## config.mk

```make
export PLATFORM = ihp-sg13g2
export DESIGN_NAME = program_counter_stack
export DESIGN_NICKNAME = d
export VERILOG_FILES = /design/src/rtl/pc_pkg.sv /design/src/rtl/pc_return_stack.sv /design/src/rtl/program_counter_stack.sv
export SDC_FILE = /design/constraint.sdc
export NUM_CORES = 1
export LEC_CHECK = 0
export BUFFER_PORTS_ARGS = -buffer_cell sg13g2_buf_2
export CAP_MARGIN = 25
export CELL_PAD_IN_SITES_DETAIL_PLACEMENT = 0
export CELL_PAD_IN_SITES_GLOBAL_PLACEMENT = 1
export CORE_ASPECT_RATIO = 1.2
export CORE_MARGIN = 22
export CORE_UTILIZATION = 41
export DETAILED_ROUTE_END_ITERATION = 8
export MAX_ROUTING_LAYER = Metal4
export PLACE_DENSITY = 0.78
export SETUP_SLACK_MARGIN = 0.2
export SLEW_MARGIN = 10
export SYNTH_ARGS = -nofsm -noshare
export SYNTH_HDL_FRONTEND = slang
export SYNTH_SLANG_ARGS = --single-unit
```

## constraint.sdc

```tcl
create_clock -name clk -period 1 [get_ports clk]
set_input_delay 0.2 -clock clk [delete_from_list [all_inputs] [get_ports clk]]
set_output_delay 0.2 -clock clk [all_outputs]
set_load 0.01 [all_outputs]
```

## src/rtl/pc_pkg.sv

```systemverilog
// Shared definitions for the program counter with return-address stack.
// Holds the action encoding and the depth-counter width helper.
package pc_pkg;

  typedef enum logic [2:0] {
    ACT_CLR  = 3'd0,
    ACT_RET  = 3'd1,
    ACT_CALL = 3'd2,
    ACT_LOAD = 3'd3,
    ACT_INC  = 3'd4,
    ACT_HOLD = 3'd5
  } pc_action_e;

  // Depth counts 0..STACK_DEPTH inclusive, hence the +1.
  function automatic int pc_depth_w(input int stack_depth);
    return $clog2(stack_depth + 1);
  endfunction

  localparam int PC_DEPTH_W_DEFAULT = pc_depth_w(4);

endpackage

```

## src/rtl/pc_return_stack.sv

```systemverilog
// LIFO return-address storage with a depth counter.
// The caller guarantees at most one of push/pop/clear per cycle.
module pc_return_stack
  import pc_pkg::*;
#(
  parameter int WIDTH       = 4,
  parameter int STACK_DEPTH = 4,
  localparam int DW         = pc_depth_w(STACK_DEPTH)
) (
  input  logic             clk,
  input  logic             rst_n,
  input  logic             push,
  input  logic             pop,
  input  logic             clear,
  input  logic [WIDTH-1:0] push_data,
  output logic [WIDTH-1:0] top_data,
  output logic             full,
  output logic             empty,
  output logic [DW-1:0]    depth
);

  logic [WIDTH-1:0] mem [STACK_DEPTH];
  logic [DW-1:0]    top_idx;
  logic             do_push;
  logic             do_pop;

  assign full    = (depth == DW'(STACK_DEPTH));
  assign empty   = (depth == '0);
  assign do_push = push && !full && !clear && !pop;
  assign do_pop  = pop && !empty && !clear;
  assign top_idx = depth - DW'(1);

  always_ff @(posedge clk or negedge rst_n) begin
    if (!rst_n) begin
      depth <= '0;
    end else if (clear) begin
      depth <= '0;
    end else if (do_pop) begin
      depth <= depth - DW'(1);
    end else if (do_push) begin
      depth <= depth + DW'(1);
    end
  end

  // Entry contents need no reset; only depth defines what is valid.
  always_ff @(posedge clk) begin
    for (int i = 0; i < STACK_DEPTH; i++) begin
      if (do_push && depth == DW'(i)) begin
        mem[i] <= push_data;
      end
    end
  end

  always_comb begin
    top_data = '0;
    for (int i = 0; i < STACK_DEPTH; i++) begin
      if (top_idx == DW'(i)) begin
        top_data = mem[i];
      end
    end
  end

endmodule

```

## src/rtl/program_counter_stack.sv

```systemverilog
// Parametrised program counter with CALL/RET return-address stack and
// explicit bus data/enable pair for pad-level output enables.
module program_counter_stack
  import pc_pkg::*;
#(
  parameter int               WIDTH        = 4,
  parameter int               STACK_DEPTH  = 4,
  parameter logic [WIDTH-1:0] RESET_VECTOR = '0
) (
  input  logic             clk,
  input  logic             rst_n,
  input  logic             clr_n,
  input  logic             lp,
  input  logic             cp,
  input  logic             ep,
  input  logic             call,
  input  logic             ret,
  input  logic [WIDTH-1:0] bus_in,
  output logic [WIDTH-1:0] bus_out,
  output logic             bus_oe,
  output logic [WIDTH-1:0] pc,
  output logic             wrap,
  output logic             stack_full,
  output logic             stack_empty,
  output logic             stack_err
);

  localparam int DW = pc_depth_w(STACK_DEPTH);

  pc_action_e       act;
  logic [WIDTH-1:0] pc_next;
  logic [WIDTH-1:0] pc_inc;
  logic [WIDTH-1:0] top_data;
  logic [DW-1:0]    depth;
  logic             full;
  logic             empty;
  logic             push;
  logic             pop;
  logic             err_set;

  assign pc_inc = pc + WIDTH'(1);

  always_comb begin
    if (!clr_n)    act = ACT_CLR;
    else if (ret)  act = ACT_RET;
    else if (call) act = ACT_CALL;
    else if (lp)   act = ACT_LOAD;
    else if (cp)   act = ACT_INC;
    else           act = ACT_HOLD;
  end

  always_comb begin
    pc_next = pc;
    push    = 1'b0;
    pop     = 1'b0;
    err_set = 1'b0;
    case (act)
      ACT_CLR:  pc_next = RESET_VECTOR;
      ACT_RET: begin
        if (empty) begin
          err_set = 1'b1;
        end else begin
          pop     = 1'b1;
          pc_next = top_data;
        end
      end
      ACT_CALL: begin
        if (full) begin
          err_set = 1'b1;
        end else begin
          push    = 1'b1;
          pc_next = bus_in;
        end
      end
      ACT_LOAD: pc_next = bus_in;
      ACT_INC:  pc_next = pc_inc;
      default:  pc_next = pc;
    endcase
  end

  pc_return_stack #(
    .WIDTH      (WIDTH),
    .STACK_DEPTH(STACK_DEPTH)
  ) u_stack (
    .clk      (clk),
    .rst_n    (rst_n),
    .push     (push),
    .pop      (pop),
    .clear    (act == ACT_CLR),
    .push_data(pc_inc),
    .top_data (top_data),
    .full     (full),
    .empty    (empty),
    .depth    (depth)
  );

  always_ff @(posedge clk or negedge rst_n) begin
    if (!rst_n) begin
      pc        <= RESET_VECTOR;
      wrap      <= 1'b0;
      stack_err <= 1'b0;
      bus_oe    <= 1'b0;
    end else begin
      pc     <= pc_next;
      wrap   <= (act == ACT_INC) && (pc == '1);
      bus_oe <= ep;
      if (act == ACT_CLR) begin
        stack_err <= 1'b0;
      end else if (err_set) begin
        stack_err <= 1'b1;
      end
    end
  end

  assign bus_out     = bus_oe ? pc : '0;
  assign stack_full  = (depth == DW'(STACK_DEPTH));
  assign stack_empty = (depth == '0);

endmodule
```

# Word-level counts from Yosys, hierarchy flattened

Memories as Yosys holds them, arrays and structs flattened.
Index checks and enable logic that the tools add are counted.
W data, S select, Z words.

Word-level logic and storage cells: 89
Flip-flop bits (word level): 10
Input port bits: 12
Output and inout port bits: 13
Memories: 1
Bits in writable memories: 16

Memory list:

| name        | words | width | rd ports | clocked after Yosys merged registers in | write ports | line                  | text |
|---|---|---|---|---|---|---|---|
| u_stack.mem | 4     | 4     | 4        | 0                                       | 1           | pc_return_stack.sv:22 | `logic [WIDTH-1:0] mem [STACK_DEPTH];` |

Multiplexer cells: 42
Equality and inequality tests: 14
Add/subtract/negate cells: 3
Reduce and logical (&&, ||, !) cells: 24

Operators by type and width:

| operator              | count |
|---|---|
| $mux W4               | 10 |
| $mux W3               | 7 |
| $mux W1               | 20 |
| $pmux W4 S5           | 1 |
| $eq A3 B2 Y1 const B  | 6 |
| $reduce_or A4 Y1      | 3 |
| $logic_and A1 B1 Y1   | 10 |
| $eq A3 B1 Y1 const B  | 3 |
| $logic_not A3 Y1      | 3 |
| $eq A3 B3 Y1 const B  | 2 |
| $mux W2               | 3 |
| $reduce_bool A5 Y1    | 1 |
| $add A4 B1 Y4 const B | 1 |
| $eq A4 B4 Y1 const B  | 1 |
| $logic_not A1 Y1      | 4 |
| $ne A2 B2 Y1 const B  | 2 |
| $add A3 B1 Y3 const B | 1 |
| $reduce_and A3 Y1     | 1 |
| $reduce_bool A3 Y1    | 1 |
| $sub A3 B1 Y3 const B | 1 |
| $pmux W1 S2           | 1 |
| $reduce_bool A2 Y1    | 1 |

# Depth between registers and ports, before layout

Gate-level depths: netlist of the first run.

Depth after elaboration: 17
Mapped depth: 7

# Cells and area by module

Synthesis of the first run repeated with hierarchy kept, for this count alone.

Cells, all modules: 163
Area total of the unflattened synthesis: 2735.8 µm²

Modules (own cells, without submodules):

| module                | cells an instance | times used | seq. area each (µm²) | area an instance (µm²) |
|---|---|---|---|---|
| pc_return_stack       | 88                | 1          | 930.8                | 1743.5 |
| program_counter_stack | 75                | 1          | 342.9                | 992.3 |

# Least setup slack after synthesis of the first run

No wires, ideal clock.

Path type: input to register
Start: in ret
End: mem u_stack.mem[1][1]
Data arrival time: 0.895 ns
Setup slack: -0.017 ns
Required time: 0.877 ns
Stages: 5
Library setup time: 0.123 ns
Cells stage by stage: buf_8 > nor2b_2 > nand3_1 > nor3_2 > mux2_1

Longest elaborated chain between the ends: 14
Elaborated cells between the ends (all ways): 35
Classes of those cells: 2 x eq/ne; 20 x mux; 13 x reduce/logical

RTL lines:

| element                                                   | line                        | text |
|---|---|---|
| from (decl)                                               | program_counter_stack.sv:17 | `input logic ret,` |
| $mux W3 (*)                                               | program_counter_stack.sv:45 | `else if (ret) act = ACT_RET;` |
| $mux W3 (*)                                               | program_counter_stack.sv:44 | `if (!clr_n) act = ACT_CLR;` |
| $eq A3 B2 Y1                                              | program_counter_stack.sv:57 | `case (act)` |
| $mux W1                                                   | program_counter_stack.sv:57 |  |
| $logic_and A1 B1 Y1 (2 in a row)                          | pc_return_stack.sv:29       | `assign do_push = push && !full && !clear && !pop;` |
| $logic_and A1 B1 Y1 (*)                                   | pc_return_stack.sv:29       |  |
| $logic_and A1 B1 Y1                                       | pc_return_stack.sv:48       | `if (do_push && depth == DW'(i)) begin` |
| $mux W1                                                   | pc_return_stack.sv:48       |  |
| $mux W1 (implied by the code)                             | pc_return_stack.sv:49       | `mem[i] <= push_data;` |
| $reduce_or A4 Y1 (no line)                                | -                           |  |
| $mux W2 (no line) or $mux W1 (tied branches) (3 in a row) | -                           |  |
| to (decl)                                                 | pc_return_stack.sv:22       |  |

Mark *: on every way between the ends. The rest lies on a longest branch, timed or not.

# Worst setup path in the final report of the first run

Start: reg u_stack.depth[2]
End: reg pc[0]

Longest elaborated chain between the ends: 8
Elaborated cells between the ends (all ways): 16
Classes of those cells: 1 x add/sub; 6 x eq/ne; 6 x mux; 3 x reduce/logical

RTL lines:

| element                | line                         | text |
|---|---|---|
| from (decl)            | pc_return_stack.sv:19        | `output logic [DW-1:0] depth` |
| from (signal assigned) | pc_return_stack.sv:39        | `depth <= depth - DW'(1);` |
| from (signal assigned) | pc_return_stack.sv:41        | `depth <= depth + DW'(1);` |
| $sub A3 B1 Y3          | pc_return_stack.sv:31        | `assign top_idx = depth - DW'(1);` |
| $logic_not A3 Y1       | pc_return_stack.sv:57        | `if (top_idx == DW'(i)) begin` |
| $mux W4 (4 in a row)   | pc_return_stack.sv:57        |  |
| $mux W4                | program_counter_stack.sv:60  | `if (empty) begin` |
| $pmux W4 S5            | program_counter_stack.sv:57  |  |
| to (signal assigned)   | program_counter_stack.sv:104 | `pc <= pc_next;` |
| to (decl)              | program_counter_stack.sv:21  | `output logic [WIDTH-1:0] pc,` |

Several ways; a longest one is shown, not always the timed one. The select of a mux whose other input is x is not followed.
A chain may end at the register's enable or synchronous reset.

==> run_results.csv, run 1 <==
group,metric,value,unit
status,outcome,"complete, no violations",
clock_tree,ctsHtreeMaxLevel,2,
global_routing,track_usage,0.0711,
clock_tree,cts_tree,"built",
drt,routed_wl,5430,µm
sta,maxSlewHeadroom,0.922,
critical_path,start_kind,"flop",
power_and_ir_drop,p_seq_frac,0.683,
floorplanning,start_util,0.425,
sta,worst_slew_pin_slew,0.195,ns
job,cap_violations,0,
synth,yosys.area_share.simple,0.186,
drt,wl_per_cell,24.6,µm
floorplanning,die_area,0.0150,mm²
synth,syn-cell-area,0.00251,mm²
sta,rsz0062_at_grt,"true",
power_and_ir_drop,vdd_drop_max,0.00525,V
synth,synth.top_cells.by_count,"dfrbpq_1 (26), mux2_1 (23), nand2_1 (11)",
drt,dr.pass1.iters,4,
power_and_ir_drop,p_switching,408,µW
place,dp_hpwl,4140,µm
synth,synth_comb_area_leader,"simple AND/OR/NAND/NOR gates",
final_layout,n_antenna_cell,0,
synth,synth_cell_types,29,
clock_tree,clk_path_buf_depth,2,
final_layout,synthToLayoutAreaGrowth,35.9,%
sta,min_period,0.962,ns
power_and_ir_drop,powerDensity,672,mW/mm²
synth,seq_area_frac_synth,0.507,
sta,fin_setup_tns,0,ns
sta,finalHoldViolations,0,
synth,yosysTopAreaCell,"dfrbpq_1",
floorplanning,dieHeight,130,µm
floorplanning,core-area,0.00591,mm²
critical_path,worst-r2r-setup-slack,0.04,ns
synth,ys.flop_type,"dfrbpq_1",
place,gp_congestion,0.676,
synth,yosys-top-cells-area,"dfrbpq_1 (51%), mux2_1 (17%), a22oi_1 (3.9%)",
critical_path,worstSetupPathType,"reg -> reg",
critical_path,arrival,1.05,ns
drt,drt_drc_violations_left,0,
synth,ys_ff_latch,26,
critical_path,crit_path_end_kind,"flop",
synth,muxShareOfSynthArea,0.166,
clock_tree,clock_sinks,26,
clock_tree,clk_pin_slew,0.05,ns
floorplanning,taps,0,
global_routing,grt_pass1_wl,8490,µm
sta,slew_viol_final,0,
power_and_ir_drop,internal_power,1890,µW
synth,synth.most_common_cell,"dfrbpq_1",
global_routing,antenna_found_initial,0,
synth,synthCells,135,
synth,synth_compound_area_frac,0.0771,
sta,setup_viol,0,
power_and_ir_drop,p_leak,0.176,µW
floorplanning,rows,22,
power_and_ir_drop,sw_frac_of_total,0.178,
sta,fin_skew,0.00513,ns
final_layout,fin_nets,233,
power_and_ir_drop,clockPowerShare,0.188,
global_routing,grt_max_degree,9,
critical_path,crit_fanout,7,
sta,finalCritPeriodShare,0.962,
clock_tree,clk_latency,0.20,ns
sta,drv_fanout,0,
synth,synth_xor_area_frac,0.0231,
global_routing,overflow,0,
synth,synth_top_area_frac,0.507,
final_layout,drive_gt1_frac,0.326,
floorplanning,ioPinCount,25,
global_routing,grt_pass1_vias,1315,
clock_tree,hold_buffers,0,
clock_tree,numCtsBuffers,5,
place,port_buffers,24,
clock_tree,root_buffer,"buf_4",
power_and_ir_drop,power,2290,µW
synth,syn_avg_cell_area,18.6,µm²
drt,num_vias,1271,
drt,ant_nets,0,
drt,drt_iter0_markers,70,
synth,synth_warnings,1,
critical_path,worstPathRequired,1.09,ns
sta,fmax,1040,MHz
floorplanning,chipWidth,115,µm
power_and_ir_drop,comb_power_share,0.129,
hold_path,min_path_type,"in -> reg",
drt,avgViaCountPerCell,5.75,
==> layer usage <==
layer   wire [µm]  part of all wire  GRT usage  vias up
Metal3       2290              0.42     0.0771       46
Metal5          0                 0          -        -
Metal1          -                 -          -      652
Metal2       2930              0.54      0.134      573
Metal4        211             0.039          0        0
==> worst max-delay path: stages, from the launching register on <==
cell and delay, ns:
dfrbpq_2 0.24, buf_8 0.10, buf_4 0.09, nor2b_2 0.04, a22oi_1 0.09, nand2b_1 0.09, nand3_1 0.08, mux2_1 0.12
==> logic make-up (layout without fill, tap and decap cells) <==
family	Yosys count	count (layout)
buffers and inverters	11	82
AND/OR/NAND/NOR	51	51
other	1	16
multiplexers	23	23
flip-flops	26	26
XOR/XNOR	4	4
AO/OA/AOI/OAI	19	19
==> registers in the layout, indices dropped and copies added, names as in the netlist <==
signal	count
bus_oe	1
pc	4
stack_err	1
u_stack.depth	3
u_stack.mem	16
wrap	1
==> final timing paths <==
| path | startpoint | end | cells past startpoint |
|---|---|---|---|
| min in group asynchronous | rst_n | u_stack.depth[2] | 1 |
| worst min register to register | u_stack.mem[0][0] | u_stack.mem[0][0] | 2 |
| worst min-delay path | ep | bus_oe | 1 |
| worst max register to register | u_stack.depth[2] | pc[0] | 7 |
| worst max-delay path | u_stack.depth[2] | pc[0] | 7 |
| max in group asynchronous | rst_n | pc[0] | 2 |
==> layout by cell type, fill, tap and decap left out, drive strengths merged, types with 3 or more instances in the layout <==
cell    netlist  final
and2          5      5
mux2         23     23
nand2        11     11
o21ai         6      6
a21oi         3      3
nand2b        3      3
tiehi         1     16
nand3         9      9
nor2          7      7
buf           5     74
inv           6      8
nor3          4      4
nor2b         5      5
a22oi         9      9
dfrbpq       26     26
==> final cells by class <==
class,count,area [µm²]
Clock buffer,5,72.6
Clock inverter,2,10.9
Fill cell,325,2490
Inverter,6,41.7
Multi-Input combinational cell,97,1180
Sequential cell,26,1290
Tie cell,16,116
Timing Repair Buffer,69,704
==> power by group through the flow <==
stage / combinational (µW) / clock, µW / sequential, µW
3_5_place_dp: 254 / 0 / 1580
5_1_grt: 326 / 473 / 1570
4_1_cts: 285 / 445 / 1570
6_report: 296 / 430 / 1570
2_1_floorplan: 148 / 0 / 1580
3_3_place_gp: 247 / 0 / 1580
==> stage by stage <==
| step | utilization | hold slack [ns] | std cells | worst slack, ns | area (µm²) |
|---|---|---|---|---|---|
| 2_1_floorplan | - | 0.232 | 150 | -0.00689 | 2650 |
| 3_3_place_gp | 0.516 | 0.280 | 196 | -0.0555 | 3050 |
| 3_5_place_dp | 0.516 | 0.292 | 196 | -0.0695 | 3050 |
| 4_1_cts | 0.567 | 0.0819 | 218 | 0.0502 | 3350 |
| 5_1_grt | 0.578 | 0.0708 | 221 | -0.0303 | 3410 |
| 6_report | 0.578 | 0.0890 | 221 | 0.0378 | 3410 |
==> what timing repair did <==
item,in CTS,in global routing
gates resized for setup,29,5
endpoints found under the setup margin,31,32
setup buffers,15,3
gates cloned,0,0
pin swaps,6,8
Power figures use the tool's default switching activity.
==> inputs of run 2 (changes only) <==
ABC_AREA = 1   (was default)
CORE_UTILIZATION = 39   (was 41)
==> run 2 against run 1 <==
Sequential cell count unchanged. Combinational power grew to 5.5 times the previous value. Sequential share of layout area decreased by 1.9 points. Count of clock-buffer cells in the layout is the same. Synthesized cell count up 36%. Wire length rose by 0.31%. Area after synthesis grew 2.3%. Hold slack hardly changed. First-iteration DRC count shrank 14%. Clock skew decreased by 0.0023 ns. Via count rose by 6.5%. Critical path depth is the same. Largest cell class is now multi-input gates. Largest power group unchanged.
==> run_results.csv, run 2 <==
group,metric,value,unit
synth,synth_cell_types,21,
clock_tree,clock_sinks,26,
critical_path,crit_fanout,5,
sta,fin_skew,0.00278,ns
drt,ant_nets,0,
power_and_ir_drop,vdd_drop_max,0.0105,V
global_routing,grt_pass1_wl,8210,µm
synth,synth.top_cells.by_count,"nand2_1 (43), nor2_1 (29), dfrbpq_1 (26)",
sta,whs,0.0891,ns
critical_path,worst-r2r-setup-slack,0.04,ns
drt,routed_wl,5440,µm
clock_tree,numCtsBuffers,5,
clock_tree,clk_pin_slew,0.05,ns
sta,worst_slew_pin_slew,0.174,ns
sta,fmax,1040,MHz
critical_path,worstPathRequired,1.08,ns
drt,wl_per_cell,20.4,µm
critical_path,crit_top_cell,"nand2_2",
critical_path,worstPathCellList,"nor2_2 -> nand2_2 -> buf_2 -> nand2_2 -> nand3_1 -> buf_4 -> mux2_1",
sta,drv_fanout,0,
floorplanning,ioPinCount,25,
final_layout,final_util,0.561,
synth,synthCells,184,
global_routing,grt_max_degree,9,
clock_tree,ctsHtreeMaxLevel,2,
critical_path,start_kind,"flop",
sta,finalHoldViolations,0,
clock_tree,cts_tree,"built",
final_layout,reg_top3,"u_stack.mem x16, pc x4, u_stack.depth x3",
final_layout,final_cell_mix,"nand2_1 (25), buf_2 (25), buf_1 (25)",
drt,wl_metal3,2220,µm
synth,synth_warnings,1,
global_routing,track_usage,0.0674,
critical_path,path_delay_family,"simple AND/OR/NAND/NOR gates",
critical_path,r2r-end,"u_stack.depth[1]",
synth,synth_top_area_frac,0.495,
place,port_buffers,24,
power_and_ir_drop,power,4230,µW
final_layout,largest_register_ffs,16,
sta,finalCritPeriodShare,0.959,
drt,drt-metal2-wl,3080,µm
critical_path,worstSetupPathType,"reg -> reg",
floorplanning,dieHeight,133,µm
sta,slew_viol_final,0,
final_layout,n_antenna_cell,0,
final_layout,fin_nets,279,
final_layout,regMostFlops,"u_stack.mem",
critical_path,crit_buf_inv,2,
drt,top_layer_used,"Metal4",
critical_path,worstReg2RegStart,"u_stack.depth[1]",
drt,num_vias,1353,
power_and_ir_drop,clockPowerShare,0.101,
sta,rsz0062_at_grt,"true",
sta,maxSlewHeadroom,0.931,
hold_path,min_to,"bus_oe",
synth,syn-cell-area,0.00257,mm²
power_and_ir_drop,internal_power,2970,µW
drt,drt_drc_violations_left,0,
hold_path,holdCritStartpoint,"ep",
synth,ys.flop_type,"dfrbpq_1",
final_layout,fin_area,0.00360,mm²
final_layout,drive_gt1_frac,0.408,
floorplanning,start_util,0.400,
status,outcome,"complete, no violations",
place,place_area,0.00306,mm²
synth,yosys-top-cells-area,"dfrbpq_1 (50%), nand2_1 (12%), nor2_1 (8.2%)",
power_and_ir_drop,powerDensity,1170,mW/mm²
place,dp_hpwl,4020,µm
floorplanning,die_area,0.0157,mm²
hold_path,hold_path_depth,1,
clock_tree,clk_latency,0.20,ns
drt,drt_iter0_markers,60,
power_and_ir_drop,comb_power_share,0.382,
synth,synth.most_common_cell,"nand2_1",
global_routing,antenna_found_initial,0,
power_and_ir_drop,p_seq_frac,0.517,
drt,metal4WireLength,146,µm
place,gp_congestion,0.651,
critical_path,rr_worst_depth,7,
synth,yosysTopAreaCell,"dfrbpq_1",
critical_path,crit_path_end_kind,"flop",
sta,min_period,0.959,ns
floorplanning,rows,23,
global_routing,overflow,0,
sta,setup_viol,0,
drt,dr.pass1.iters,4,
power_and_ir_drop,p_switching,1260,µW
critical_path,arrival,1.04,ns
hold_path,min_path_type,"in -> reg",
floorplanning,chipWidth,118,µm
synth,syn_avg_cell_area,14.0,µm²
drt,avgViaCountPerCell,5.07,
power_and_ir_drop,sw_frac_of_total,0.299,
clock_tree,clk_path_buf_depth,2,
power_and_ir_drop,p_leak,0.197,µW
synth,ys_ff_latch,26,
job,cap_violations,0,
floorplanning,core-area,0.00643,mm²
floorplanning,taps,0,
final_layout,synthToLayoutAreaGrowth,40.2,%
critical_path,max_stage_delay,0.21,ns
clock_tree,root_buffer,"buf_4",
global_routing,grt_pass1_vias,1390,
synth,seq_area_frac_synth,0.495,
critical_path,cp_slowest_cell,"dfrbpq_2",
clock_tree,hold_buffers,0,
run 2: cell count changes after synthesis, moves of 3 or more:
cell / previous run / this run
nand2_1: 11 / 43
nor2_1: 6 / 29
mux2_1: 23 / 1
a21oi_1: 3 / 18
inv_1: 6 / 19
a22oi_1: 9 / 1
o21ai_1: 6 / 14
nand2_2: 0 / 5
and2_1: 5 / 1
nand3_1: 9 / 6
nor2_2: 1 / 4
run 2: layer usage:
metal,vias up,global-route usage
Metal4,0,0
Metal3,25,0.0712
Metal5,-,-
Metal1,757,-
Metal2,571,0.130
run 2: cell families after synthesis:
group,share of synthesized area
simple gates,0.313
compound gates,0.117
flops,0.495
buf+inv,0.0536
xor+xnor,0.0113
mux,0.00706
other cells,0.00282
run 2: per-stage QoR:
step / worst slack (ns) / TNS [ns] / instances
after global routing: -0.0410 / -0.0972 / 267
after global placement: 0.0191 / 0 / 244
after detailed placement: 0.00312 / 0 / 244
after CTS: 0.0506 / 0 / 262
final: 0.0410 / 0 / 267
after floorplan: 0.147 / 0 / 199
run 2: worst max-delay path by stage:
| stage | cells past startpoint | start | endpoint |
|---|---|---|---|
| 5_1_grt | 7 | u_stack.depth[1] | u_stack.depth[1] |
| 6_report | 7 | u_stack.depth[1] | u_stack.depth[1] |
| 4_1_cts | 9 | u_stack.depth[2] | pc[3] |
| 3_3_place_gp | 7 | lp | pc[0] |
| 2_1_floorplan | 5 | u_stack.depth[0] | u_stack.depth[1] |
| 3_5_place_dp | 7 | ret | u_stack.mem[0][0] |
run 2: area by class of cell:
cell class / count / area [µm²]
clock buffer: 5 / 72.6
clock inverter: 2 / 10.9
fill: 386 / 2820
inverter: 20 / 127
multi-input combinational: 136 / 1320
sequential: 26 / 1290
tie: 16 / 116
timing repair buffer: 62 / 673
run 2: what timing repair did:
item	in CTS	in global routing
gates resized for setup	15	50
setup endpoints to repair	31	31
setup buffers	11	5
pin swaps	7	13
run 2: power groups by stage:
stage	Combinational, µW	Clock (µW)	Sequential (µW)
finish	1620	427	2190
global route	1790	473	2220
CTS	1270	440	2170
detailed placement	1120	0	2180
global placement	1120	0	2180
floorplan	733	0	2150
==> inputs of run 3 (changes only) <==
GPL_TIMING_DRIVEN = 0   (was default)
==> run 3 against run 2 <==
Final area increased by 1.4%. Via count increased by 4.5%. Count of clock-buffer cells in the layout increased by 1. Sequential cell count unchanged. Global-route usage about the same. Clock skew increased by 0.00080 ns. Critical path depth increased by 2.
==> run_results.csv, run 3 (synthesized netlist as in run 2, its figures left out) <==
group,metric,value,unit
status,outcome,"complete, no violations",
drt,drt_drc_violations_left,0,
drt,drt_iter0_markers,59,
floorplanning,rows,23,
global_routing,grt_pass1_wl,8360,µm
job,cap_violations,0,
sta,worst_slack,0.0421,ns
critical_path,worstSetupPathType,"reg -> reg",
sta,fin_setup_tns,0,ns
place,port_buffers,24,
final_layout,synthToLayoutAreaGrowth,42.1,%
sta,min_period,0.958,ns
final_layout,final_cell_mix,"nand2_1 (28), buf_2 (28), buf_1 (25)",
critical_path,crit_fanout,5,
drt,wl_per_cell,20.6,µm
final_layout,regMostFlops,"u_stack.mem",
clock_tree,clock_sinks,26,
final_layout,fin_area,0.00365,mm²
final_layout,n_antenna_cell,0,
sta,maxSlewHeadroom,0.901,
global_routing,track_usage,0.0678,
clock_tree,hold_buffers,0,
clock_tree,root_buffer,"buf_4",
critical_path,arrival,1.03,ns
critical_path,cp_slowest_cell,"dfrbpq_2",
floorplanning,die_area,0.0157,mm²
sta,drv_fanout,0,
clock_tree,ctsHtreeMaxLevel,2,
place,gp_congestion,0.638,
floorplanning,taps,0,
sta,finalHoldViolations,0,
hold_path,min_path_type,"in -> reg",
drt,num_vias,1414,
global_routing,grt_max_degree,9,
critical_path,worstPathRequired,1.07,ns
power_and_ir_drop,p_leak,0.196,µW
global_routing,antenna_found_initial,0,
clock_tree,clk_latency,0.20,ns
drt,ant_nets,0,
sta,rsz0062_at_grt,"true",
critical_path,start_kind,"flop",
final_layout,drive_gt1_frac,0.389,
clock_tree,clk_path_buf_depth,2,
clock_tree,numCtsBuffers,5,
drt,dr.pass1.iters,4,
sta,fmax,1040,MHz
sta,worst_slew_pin_slew,0.249,ns
global_routing,grt_pass1_vias,1375,
floorplanning,core-area,0.00643,mm²
place,pre_cts_slack,-0.195,ns
critical_path,crit_top_cell,"nor2_1",
final_layout,largest_register_ffs,16,
critical_path,worstPathCellList,"buf_2 -> nand2_2 -> nor2_2 -> nand2_1 -> o21ai_1 -> nor2_1 -> nor2_1 -> nor2_1 -> nor2_1",
clock_tree,cts_tree,"built",
clock_tree,clk_pin_slew,0.05,ns
floorplanning,ioPinCount,25,
power_and_ir_drop,power,4320,µW
floorplanning,start_util,0.400,
sta,finalCritPeriodShare,0.958,
sta,slew_viol_final,0,
drt,routed_wl,5550,µm
final_layout,reg_top3,"u_stack.mem x16, pc x4, u_stack.depth x3",
critical_path,max_stage_delay,0.23,ns
global_routing,overflow,0,
place,dp_hpwl,3890,µm
power_and_ir_drop,powerDensity,1180,mW/mm²
floorplanning,dieHeight,133,µm
critical_path,crit_path_end_kind,"flop",
power_and_ir_drop,vdd_drop_max,0.00765,V
sta,setup_viol,0,
drt,avgViaCountPerCell,5.24,
sta,fin_skew,0.00358,ns
final_layout,final_util,0.568,
final_layout,fin_nets,281,
place,place_area,0.00293,mm²
floorplanning,chipWidth,118,µm
-- run 3: critical path: cells and delay by family (launching register included) --
kind | cells | cell delay, ns
AND/OR/NAND/NOR | 7 | 0.47
flip-flops | 1 | 0.23
buffers and inverters | 1 | 0.10
AO/OA/AOI/OAI | 1 | 0.04
-- run 3: repair_timing --
action	4_1_cts	5_1_grt
setup endpoints to repair	31	32
pin swaps	17	15
hold endpoints to repair	0	0
setup buffers	27	10
cloned	0	0
resized for setup	27	34
-- run 3: path summary, 6_finish.rpt --
check	depth (start not counted)	slack [ns]	to	from
min in group asynchronous	1	0.21	pc[2]	rst_n
worst min register to register	2	0.29	u_stack.mem[3][3]	u_stack.mem[3][3]
worst min-delay path	1	0.09	bus_oe	ep
worst max register to register	9	0.04	pc[1]	u_stack.depth[1]
worst max-delay path	9	0.04	pc[1]	u_stack.depth[1]
max in group asynchronous	2	0.48	bus_oe	rst_n
-- run 3: cell type report --
| cell class | count | area [µm²] |
|---|---|---|
| tie | 16 | 116 |
| fill | 376 | 2770 |
| buffer | 1 | 23.6 |
| sequential | 26 | 1290 |
| clock buffer | 6 | 79.8 |
| multi-input combinational | 136 | 1280 |
| inverter | 20 | 131 |
| timing repair buffer | 63 | 722 |
| clock inverter | 2 | 10.9 |
-- run 3: stage by stage --
step                hold WS, ns  cells
floorplan                 0.232    199
global placement          0.277    223
detailed placement        0.284    225
CTS                      0.0867    260
global route             0.0687    270
finish                   0.0930    270
-- run 3: power by group --
| group | total [µW] | internal [µW] | switching (µW) |
|---|---|---|---|
| logic | 1710 | 870 | 835 |
| clock network | 434 | 202 | 231 |
| registers | 2180 | 1990 | 198 |
| total | 4320 | 3060 | 1260 |
-- run 3: per-layer routing --
metal	part of all wire	routed length (µm)	GRT usage
Metal5	0	0	-
Metal4	0.017	94	0
Metal3	0.41	2290	0.0721
Metal2	0.57	3160	0.130
